## config.mk

```make
export PLATFORM = ihp-sg13g2
export DESIGN_NAME = syn_fifo_param
export DESIGN_NICKNAME = d
export VERILOG_FILES = /design/src/rtl/syn_fifo_param.sv
export SDC_FILE = /design/constraint.sdc
export NUM_CORES = 1
export LEC_CHECK = 0
export ABC_AREA = 0
export CAP_MARGIN = 25
export CORE_MARGIN = 20
export CORE_UTILIZATION = 40
export CTS_CLUSTER_DIAMETER = 50
export DETAILED_ROUTE_END_ITERATION = 10
export DONT_BUFFER_PORTS = 1
export PLACE_DENSITY = 0.54
export SETUP_SLACK_MARGIN = 0.02
export SLEW_MARGIN = 25
export SYNTH_ARGS = -nofsm -noshare
export SYNTH_HDL_FRONTEND = slang
export SYNTH_SLANG_ARGS = --single-unit
```

## constraint.sdc

```tcl
create_clock -name clk -period 1.57 [get_ports clk]
set_input_delay 0.157 -clock clk [delete_from_list [all_inputs] [get_ports clk]]
set_output_delay 0.157 -clock clk [all_outputs]
set_load 0.05 [all_outputs]
```

## src/rtl/syn_fifo_param.sv

```systemverilog
// syn_fifo_param: parameterised synchronous FIFO with registered status and error flags.
// Define SYN_FIFO_FWFT_EN for first-word-fall-through reads; default is a registered read port.
module syn_fifo_param #(
    parameter int unsigned DATA_W = 8,
    parameter int unsigned DEPTH  = 16,
    parameter int unsigned AF_LVL = DEPTH - 2,
    parameter int unsigned AE_LVL = 2
) (
    input  logic                   clk,
    input  logic                   rst,
    input  logic                   wr_en,
    input  logic [DATA_W-1:0]      data_in,
    input  logic                   rd_en,
    output logic [DATA_W-1:0]      data_out,
    output logic                   full_o,
    output logic                   emty_o,
    output logic                   almost_full_o,
    output logic                   almost_empty_o,
    output logic [$clog2(DEPTH):0] count_o,
    output logic                   ovf_o,
    output logic                   udf_o
);
    localparam int unsigned AW = $clog2(DEPTH);
    localparam int unsigned CW = AW + 1;
    localparam logic [CW-1:0] DepthC = CW'(DEPTH);
    localparam logic [CW-1:0] AfLvlC = CW'(AF_LVL);
    localparam logic [CW-1:0] AeLvlC = CW'(AE_LVL);

    logic [DATA_W-1:0] mem_q [DEPTH];

    logic [AW-1:0] wr_ptr_q, wr_ptr_d;
    logic [AW-1:0] rd_ptr_q, rd_ptr_d;
    logic [CW-1:0] count_q, count_d;
    logic          full_q, full_d;
    logic          emty_q, emty_d;
    logic          af_q, af_d;
    logic          ae_q, ae_d;
    logic          ovf_q, ovf_d;
    logic          udf_q, udf_d;
    logic          rd_acc, wr_acc;

    // Acceptance depends only on registered flags, so no input-to-flag combinational path.
    always_comb begin
        rd_acc   = rd_en && !emty_q;
        wr_acc   = wr_en && (!full_q || rd_acc);
        wr_ptr_d = wr_acc ? wr_ptr_q + AW'(1) : wr_ptr_q;
        rd_ptr_d = rd_acc ? rd_ptr_q + AW'(1) : rd_ptr_q;
        unique case ({wr_acc, rd_acc})
            2'b10:   count_d = count_q + CW'(1);
            2'b01:   count_d = count_q - CW'(1);
            default: count_d = count_q;
        endcase
        full_d = (count_d == DepthC);
        emty_d = (count_d == '0);
        af_d   = (count_d >= AfLvlC);
        ae_d   = (count_d <= AeLvlC);
        ovf_d  = wr_en && !wr_acc;
        udf_d  = rd_en && !rd_acc;
    end

    always_ff @(posedge clk or posedge rst) begin
        if (rst) begin
            wr_ptr_q <= '0;
            rd_ptr_q <= '0;
            count_q  <= '0;
            full_q   <= 1'b0;
            emty_q   <= 1'b1;
            af_q     <= 1'b0;
            ae_q     <= 1'b1;
            ovf_q    <= 1'b0;
            udf_q    <= 1'b0;
        end else begin
            wr_ptr_q <= wr_ptr_d;
            rd_ptr_q <= rd_ptr_d;
            count_q  <= count_d;
            full_q   <= full_d;
            emty_q   <= emty_d;
            af_q     <= af_d;
            ae_q     <= ae_d;
            ovf_q    <= ovf_d;
            udf_q    <= udf_d;
        end
    end

    // Storage is intentionally not reset; pointers and count hide any stale contents.
    always_ff @(posedge clk) begin
        if (wr_acc) begin
            mem_q[wr_ptr_q] <= data_in;
        end
    end

`ifdef SYN_FIFO_FWFT_EN
    logic [DATA_W-1:0] hold_q;

    // Tracks the presented head word so the output freezes on it once the FIFO drains.
    always_ff @(posedge clk or posedge rst) begin
        if (rst) begin
            hold_q <= '0;
        end else if (!emty_q) begin
            hold_q <= mem_q[rd_ptr_q];
        end
    end

    assign data_out = emty_q ? hold_q : mem_q[rd_ptr_q];
`else
    logic [DATA_W-1:0] dout_q;

    always_ff @(posedge clk or posedge rst) begin
        if (rst) begin
            dout_q <= '0;
        end else if (rd_acc) begin
            dout_q <= mem_q[rd_ptr_q];
        end
    end

    assign data_out = dout_q;
`endif

    assign full_o         = full_q;
    assign emty_o         = emty_q;
    assign almost_full_o  = af_q;
    assign almost_empty_o = ae_q;
    assign count_o        = count_q;
    assign ovf_o          = ovf_q;
    assign udf_o          = udf_q;

endmodule

```

==> results of run 1 <==
-- cells in the final DEF, fill, tap and decap left out --
cell type      count
nor2_1            27
o21ai_1            9
tiehi            128
nor3_1             5
dfrbpq_1         155
dlygate4sd3_1     11
nand2b_2           1
or2_1              2
nand2_2            1
nand3b_1           2
buf_1             55
nor4_1             7
buf_8             38
buf_2             10
a21oi_2            1
nand4_1            4
nor2b_1            9
or3_1              1
mux2_1           162
and3_1             2
mux4_1            24
a21oi_1           21
nand2_1           16
buf_16            16
xnor2_1           11
nand2b_1           8
or4_1              1
xor2_1             2
nand3_1           10
and2_1             3
inv_1             15
buf_4              1
-- sequential cells by signal, indices dropped and copies added, names as in the netlist --
| signal | cells |
|---|---|
| almost_empty_o | 1 |
| almost_full_o | 1 |
| count_o | 5 |
| data_out | 8 |
| emty_o | 1 |
| full_o | 1 |
| mem_q | 128 |
| ovf_o | 1 |
| rd_ptr_q | 4 |
| udf_o | 1 |
| wr_ptr_q | 4 |
-- what timing repair did --
| action | in CTS | in global routing |
|---|---|---|
| endpoints found under the hold margin | 134 | 0 |
| resized for setup | 0 | 0 |
| hold buffers | 11 | 0 |
-- per-layer routing --
layer,vias to the layer above,global-route usage,part of all wire
Metal5,-,0,0
Metal1,2391,-,-
Metal3,67,0.106,0.45
Metal2,2136,0.157,0.52
Metal4,0,0.00226,0.025
-- stage by stage --
step	std cells	utilization	power, uW	hold slack, ns
2_1_floorplan	684	-	12300	0.246
6_report	758	0.495	17700	0.0397
3_3_place_gp	676	0.438	13300	0.252
4_1_cts	741	0.491	17800	0.00796
3_5_place_dp	676	0.438	13400	0.253
5_1_grt	758	0.495	18500	0.0253
-- power groups by stage --
stage                     combinational [uW]  clock [uW]  sequential, uW
after CTS                               4410        4420            9000
final                                   4400        4370            8980
after global placement                  4270           0            9010
after global routing                    4760        4600            9160
after floorplan                         3620           0            8680
after detailed placement                4310           0            9050
-- path summary, 6_finish.rpt --
check,startpoint,end,slack [ns],depth (start not counted)
min reg2reg,mem_q[14][3],mem_q[14][3],0.32,1
max reg2reg,emty_o,mem_q[3][4],0.16,5
max,emty_o,mem_q[3][4],0.16,5
min in group asynchronous,rst,rd_ptr_q[0],0.18,1
max in group asynchronous,rst,rd_ptr_q[1],1.11,2
min,wr_en,almost_empty_o,0.04,3
-- logic make-up (layout without fill, tap and decap cells) --
| group | Yosys count | after routing |
|---|---|---|
| XOR/XNOR | 13 | 13 |
| other | 1 | 128 |
| AND/OR/NAND/NOR | 99 | 99 |
| buffers and inverters | 72 | 146 |
| multiplexers | 186 | 186 |
| flip-flops | 155 | 155 |
| AO/OA/AOI/OAI | 31 | 31 |
-- final cells by class --
class | instances | area (sq um) | area share
multi-input cells | 329 | 5200 | 0.323
clock buffers | 49 | 1500 | 0.0934
flip-flops and latches | 155 | 7590 | 0.471
repair buffers | 82 | 802 | 0.0498
clock inverters | 5 | 27.2 | 0.00169
tie cells | 128 | 929 | 0.0577
inverters | 10 | 54.4 | 0.00338
-- worst max-delay path, cell delays in order (launching register included) --
cell and delay, ns:
dfrbpq_1 0.25, nand2_2 0.09, a21oi_2 0.19, nand3_1 0.26, nand2b_2 0.31, mux2_1 0.19
==> impl_metrics.yaml, run 1 <==
logic_synthesis:
  synthCells: 557
  synth_seq_cells: 155
  yosys.area.top_type: "dfrbpq_1"
  avgSynthCellArea_sq_um: 24.2
  syn-cell-area_sq_um: 13500
  synth_comb_area_leader: "multiplexers"
  yosys-top-cells-count: "mux2_1, dfrbpq_1, buf_1"
  synth-compound-area-share: 0.0213
  netlist.area_leader.share: 0.563
  yosysSeqAreaShare: 0.563
  synthMuxAreaShare: 0.286
  yosysMostFrequentCell: "mux2_1"
  synth_warnings: 1
  ys.flop_type: "dfrbpq_1"
  synth-simple-area-share: 0.0646
  synth_area_leaders: "dfrbpq_1, mux2_1, mux4_1"
  yosysUniqueCellTypes: 30
  yosys.area_share.xor_xnor: 0.0140
die:
  rows: 47
  taps: 0
  io_pins: 31
  die_y_um: 224
  dieArea_sq_um: 50000
  fp.coreArea_sq_um: 32600
  die_w_um: 224
  initial_core_util: 0.414
critical_path:
  crit_arrival_ns: 1.66
  worst_setup_path_end_kind: "flop"
  cp-start-kind: "flop"
  required_ns: 1.82
  crit_fanout: 8
  worstSetupPathType: "flop to flop"
placement:
  io_buffers: 0
  place_area_sq_um: 14300
  dp_hpwl_um: 16800
  place.gp.congestion: 0.488
  preCtsSetupSlack_ns: 0.163
outcome:
  outcome: "finished, violations left"
  violations: "fanout limit"
final_layout:
  nNetsFinal: 767
  drive_above_1_share: 0.0897
  syn2layout_area_growth_pct: 19.5
  nFillCells: 1760
  fin_area_sq_um: 16100
  antenna_cells: 0
sta:
  rsz0062_at_grt: "no"
  fin_tns_setup_ns: 0
  max_slew_margin: 0.854
  fin_crit_sh: 0.898
  drv_fanout: 1
  drv_slew: 0
  tightest_slew_ns: 0.366
  setup_ws_ns: 0.161
  final_hold_viol_count: 0
  timing.fmax_mhz: 710
  setup_violations: 0
  min_period_ns: 1.41
  skew_ns: 0.00660
clock_tree:
  cts_buffers: 49
  cts.sinks: 155
  clock_path_buffers: 3
  clkTransAtPathRegs_ns: 0.02
  cts_max_level: 5
  postCtsSetupBuffers: 0
  cts-root-buf: "buf_8"
  cts_tree: "done"
  clk_latency_ns: 0.37
power_and_ir_drop:
  ir_worst_vdd_mv: 14.8
  p_per_area_nw_per_um2: 1100
  intPower_uw: 13600
  p_seq_frac: 0.506
  swShare: 0.232
  p_leak_uw: 1.15
  switching_power_uw: 4110
  p_clk_frac: 0.246
  combPwrFrac: 0.248
route:
  wl_per_cell_um: 32.5
  ant_nets: 0
  drt_iter0_drc: 203
  drt_wl_total_um: 24700
  wl_metal2_um: 12900
  vias: 4594
  wl_metal3_um: 11100
  drt_first_pass_iters: 4
  drc_errors: 0
  dr_wl_metal4_um: 628
  drt-vias-per-instance: 6.06
global_routing:
  grt_usage: 0.0649
  antenna_found_initial: 0
  grt_pass1_vias: 4931
  grt_pass1_wl_um: 36600
  grt_max_degree: 17
  grt.overflow.total: 0
hold_path:
  hold_class: "primary input to flop"
job:
  drv_cap: 0
Note: power is estimated with default switching activity, not from simulation.
==> run 2: changes to the inputs <==
==> constraint.sdc (replaced) <==
create_clock -name clk -period 1.56 [get_ports clk]
set_input_delay 0.156 -clock clk [delete_from_list [all_inputs] [get_ports clk]]
set_output_delay 0.156 -clock clk [all_outputs]
set_load 0.05 [all_outputs]
==> run 2 against run 1 <==
Compared with the run above:
- the flow still finishes with violations (fanout limit)
- sequential cell count is the same
- sequential power is 0.6% higher
- clock skew about the same
- count of clock-buffer cells in the layout did not move
- total power increased by 0.20%
- wire length shrank 3.2%
- clock power is essentially flat
- global-route usage fell by 0.090 points
- critical endpoint is now mem_q[3][7]
- largest power group unchanged
- highest routed layer is now Metal5
==> impl_metrics.yaml, run 2 (synthesized netlist as in run 1, its figures left out) <==
outcome:
  outcome: "finished, violations left"
  violations: "fanout limit"
power_and_ir_drop:
  p_leak_uw: 1.14
  ir_worst_vdd_mv: 9.94
  p_seq_frac: 0.508
  switching_power_uw: 4080
  intPower_uw: 13700
  combPwrFrac: 0.245
  p_clk_frac: 0.247
  p_per_area_nw_per_um2: 1100
  swShare: 0.229
job:
  drv_cap: 0
clock_tree:
  cts.sinks: 155
  clkTransAtPathRegs_ns: 0.03
  postCtsSetupBuffers: 0
  clk_latency_ns: 0.37
  clock_path_buffers: 3
  cts_resized: 0
  cts_tree: "done"
  cts-root-buf: "buf_8"
  hold_buffers: 11
  cts_buffers: 49
  cts_max_level: 5
critical_path:
  crit_buf_inv: 2
  cp_cell_sequence: "dlygate4sd3_1 -> inv_1 -> a21oi_2 -> nand3_1 -> nand2b_2 -> mux2_1"
  critPathMaxStageDelay_ns: 0.43
  crit_fanout: 8
  cp_top_family: "simple AND/OR/NAND/NOR gates"
  worstSetupPathType: "primary input to flop"
  worst_setup_path_end_kind: "flop"
  required_ns: 1.81
  cpMaxStageDelayCell: "dlygate4sd3_1"
  cp-start-kind: "primary input"
  crit_arrival_ns: 1.66
sta:
  skew_ns: 0.00708
  drv_fanout: 1
  tightest_slew_ns: 0.351
  max_slew_margin: 0.860
  fin_crit_sh: 0.902
  timing.fmax_mhz: 711
  drv_slew: 0
  rsz0062_at_grt: "no"
  hold_slack_ns: 0.0289
  min_period_ns: 1.41
  final_hold_viol_count: 0
  fin_tns_setup_ns: 0
  setup_violations: 0
die:
  fp.coreArea_sq_um: 32600
  die_y_um: 224
  rows: 47
  die_w_um: 224
  io_pins: 31
  initial_core_util: 0.414
  dieArea_sq_um: 50000
  taps: 0
placement:
  dp_hpwl_um: 16600
  place_area_sq_um: 14300
  io_buffers: 0
  place.gp.congestion: 0.491
  post-place-cells: 678
global_routing:
  grt.overflow.total: 0
  grt_pass1_wl_um: 36100
  grt_max_degree: 17
  grt_pass1_vias: 4919
  antenna_found_initial: 0
  grtUsagemetal4: 0.000435
  grt_usage: 0.0640
  grt.busiest_layer: "Metal2"
  grtUsagemetal2: 0.157
  use_metal3: 0.105
route:
  wl_per_cell_um: 31.4
  dr_wl_metal4_um: 605
  drt_iter0_drc: 125
  wl_metal2_um: 12500
  drt_wl_total_um: 23900
  vias: 4539
  drc_errors: 0
  drt-vias-per-instance: 5.97
  drt_first_pass_iters: 4
  wl_metal3_um: 10700
  ant_nets: 0
hold_path:
  hold_class: "primary input to flop"
final_layout:
  mostFrequentLayoutCells: "mux2_1, dfrbpq_1, tiehi"
  layout.cells.non_filler: 760
  nNetsFinal: 769
  mostFrequentLayoutCell: "mux2_1"
  antenna_cells: 0
  drive_above_1_share: 0.0895
  top_register: "mem_q"
  syn2layout_area_growth_pct: 19.5
  fin_area_sq_um: 16100
  utilization: 0.494
  largest_reg_flops: 128
[run 2: changes by cell type in the layout (fill, tap and decap cells not counted)]
cell and change:
buf_1 +2, buf_8 -2, buf_4 +2
[run 2: cell type report]
type	instances	area (sq um)
fillers	1780	16500
clock buffers	49	1500
multi-input cells	329	5200
repair buffers	84	798
clock inverters	5	27.2
flip-flops and latches	155	7590
inverters	10	54.4
tie cells	128	929
[run 2: worst paths after layout]
check	slack, ns	depth (start not counted)	start	end
hold reg to reg	0.31	1	mem_q[0][6]	mem_q[0][6]
setup / recovery	0.15	6	wr_en	mem_q[3][7]
max in group asynchronous	1.13	2	rst	rd_ptr_q[1]
min in group asynchronous	0.17	1	rst	data_out[5]
setup reg to reg	0.20	5	emty_o	mem_q[3][7]
hold / removal	0.03	3	wr_en	emty_o
[run 2: tightest hold or removal path: stages]
cell	delay, ns
nand4_1	0.06
nor2_1	0.06
a21oi_1	0.05
[run 2: through the flow]
step	power [uW]	worst slack (ns)
after global routing	18600	0.0504
after CTS	17900	0.141
final	17800	0.153
after floorplan	12400	0.363
after detailed placement	13400	0.173
after global placement	13300	0.161
[run 2: power by group through the flow]
stage	Clock [uW]	Combinational, uW	Sequential [uW]
4_1_cts	4440	4390	9060
5_1_grt	4640	4740	9220
3_5_place_dp	0	4310	9110
6_report	4400	4360	9030
2_1_floorplan	0	3640	8740
3_3_place_gp	0	4270	9060
[run 2: routing by layer]
layer / vias up / share of wire
Metal4: 2 / 0.025
Metal5: - / 0.00071
Metal3: 77 / 0.45
Metal2: 2072 / 0.52
Metal1: 2388 / -
==> run 3: changes to the inputs <==
--- a/config.mk
+++ b/config.mk
@@ -7,12 +7,14 @@
 export LEC_CHECK = 0
 export ABC_AREA = 0
 export CAP_MARGIN = 25
+export CELL_PAD_IN_SITES_DETAIL_PLACEMENT = 1
+export CELL_PAD_IN_SITES_GLOBAL_PLACEMENT = 2
 export CORE_MARGIN = 20
 export CORE_UTILIZATION = 40
 export CTS_CLUSTER_DIAMETER = 50
 export DETAILED_ROUTE_END_ITERATION = 10
 export DONT_BUFFER_PORTS = 1
-export PLACE_DENSITY = 0.54
+export PLACE_DENSITY = 0.72
 export SETUP_SLACK_MARGIN = 0.02
 export SLEW_MARGIN = 25
 export SYNTH_ARGS = -nofsm -noshare
==> constraint.sdc (replaced) <==
create_clock -name clk -period 1.23 [get_ports clk]
set_input_delay 0.123 -clock clk [delete_from_list [all_inputs] [get_ports clk]]
set_output_delay 0.123 -clock clk [all_outputs]
set_load 0.01 [all_outputs]
==> run 3 against run 2 <==
Compared with the run above:
- the run still ends with fanout limit unresolved
- register-to-register slack worse by 0.17 ns
- die area stayed put
- largest power group unchanged
- worst setup slack worse by 0.13 ns
- sequential share of layout area is 1.4 points lower
- final cell count is 2.4% higher
- clock power is 27% higher
==> impl_metrics.yaml, run 3 (synthesized netlist as in run 1, its figures left out) <==
final_layout:
  largest_reg_flops: 128
  drive_above_1_share: 0.129
  mostFrequentLayoutCells: "mux2_1, dfrbpq_1, tiehi"
  antenna_cells: 0
  syn2layout_area_growth_pct: 23.3
  top_register: "mem_q"
  nNetsFinal: 787
  mostFrequentLayoutCell: "mux2_1"
power_and_ir_drop:
  p_leak_uw: 1.06
  total_power_uw: 22500
  ir_worst_vdd_mv: 14.4
  p_per_area_nw_per_um2: 1360
die:
  die_w_um: 224
  fp.coreArea_sq_um: 32600
  io_pins: 31
  rows: 47
  initial_core_util: 0.414
  dieArea_sq_um: 50000
  die_y_um: 224
  taps: 0
clock_tree:
  cts.sinks: 155
  cts_tree: "done"
  clk_latency_ns: 0.38
  cts-root-buf: "buf_8"
  clock_path_buffers: 3
  clkTransAtPathRegs_ns: 0.03
  cts_max_level: 5
  cts_buffers: 49
critical_path:
  worst_setup_path_end_kind: "flop"
  crit_arrival_ns: 1.44
  cp_cell_sequence: "nand2_2 -> a21oi_2 -> nand3b_1 -> buf_1 -> nor2_2 -> buf_8 -> mux2_1"
  r2r-start: "emty_o"
  crit_fanout: 5
  worstSetupPathType: "flop to flop"
  critPathMaxStageDelay_ns: 0.18
  cp-startpoint: "emty_o"
  cp-start-kind: "flop"
  cpMaxStageDelayCell: "dfrbpq_1"
  required_ns: 1.47
sta:
  rsz0062_at_grt: "yes"
  skew_ns: 0.0190
  setup_violations: 0
  fin_crit_sh: 0.978
  min_period_ns: 1.20
  tightest_slew_ns: 0.417
  timing.fmax_mhz: 831
  drv_slew: 0
  final_hold_viol_count: 0
  drv_fanout: 3
  max_slew_margin: 0.834
  fin_tns_setup_ns: 0
global_routing:
  grt.busiest_layer: "Metal2"
  antenna_found_initial: 0
  grtUsagemetal2: 0.160
  grtUsagemetal4: 0
  use_metal3: 0.109
  grt_max_degree: 17
  grt_pass1_wl_um: 37500
  grt_usage: 0.0660
  grt.overflow.total: 0
  grt_pass1_vias: 5195
route:
  drc_errors: 0
  ant_nets: 0
  drt-vias-per-instance: 5.97
  drt_iter0_drc: 138
  drt_first_pass_iters: 4
  wl_per_cell_um: 32.0
  vias: 4641
  drt_wl_total_um: 24900
placement:
  dp_hpwl_um: 17200
  place.gp.congestion: 0.486
  io_buffers: 0
hold_path:
  hold_class: "primary input to flop"
  min-delay-start: "wr_en"
outcome:
  outcome: "finished, violations left"
  violations: "fanout limit"
job:
  drv_cap: 0
[run 3: changes by cell type in the layout (fill, tap and decap cells not counted), sizes merged]
cell	before	now
buf	122	136
dlygate4sd3	11	15
[run 3: metrics by stage]
| stage | worst slack, ns | util | cells | instance area, sq um | hold slack [ns] |
|---|---|---|---|---|---|
| CTS | 0.0160 | 0.500 | 760 | 16300 | -0.145 |
| global placement | 0.0191 | 0.447 | 693 | 14600 | 0.219 |
| global route | -0.0735 | 0.510 | 778 | 16600 | 0.0185 |
| detailed placement | 0.0165 | 0.447 | 693 | 14600 | 0.224 |
| finish | 0.0268 | 0.510 | 778 | 16600 | 0.0190 |
| floorplan | 0.0625 | - | 684 | 14400 | 0.212 |
[run 3: routing by layer]
layer,vias up,routed length (um)
Metal5,-,0
Metal4,0,257
Metal3,39,11000
Metal2,2177,13600
Metal1,2425,-
[run 3: cell type report]
class                   count  area, sq um
clock inverters             5         27.2
multi-input cells         329         5220
flip-flops and latches    155         7600
repair buffers            102         1280
fillers                  1967        16000
inverters                  10         54.4
clock buffers              49         1500
tie cells                 128          929
[run 3: power by group]
| group | internal [uW] | total [uW] | switching, uW |
|---|---|---|---|
| Clock | 3870 | 5600 | 1730 |
| Sequential | 10200 | 11300 | 1100 |
| Combinational | 3590 | 5650 | 2060 |
| Total | 17600 | 22500 | 4890 |
[run 3: timing repair]
action	CTS	global route
resized for setup	0	35
hold buffers	13	2
endpoints found under the hold margin	138	32
endpoints found under the setup margin	5	58
setup buffers	0	3
pin swaps	2	5
[run 3: path summary, 6_finish.rpt]
path / endpoint / slack, ns / cells past startpoint
max: mem_q[10][5] / 0.03 / 7
min reg2reg: mem_q[13][0] / 0.32 / 1
max in group asynchronous: wr_ptr_q[2] / 0.40 / 4
min in group asynchronous: count_o[0] / 0.37 / 2
min: count_o[3] / 0.02 / 4
max reg2reg: mem_q[10][5] / 0.03 / 7
[run 3: worst max-delay path, delay by kind of cell, from the launching register on]
kind | cells | cell delay (ns)
flip-flops | 1 | 0.18
AO/OA/AOI/OAI | 1 | 0.15
buffers and inverters | 2 | 0.23
multiplexers | 1 | 0.16
AND/OR/NAND/NOR | 3 | 0.36
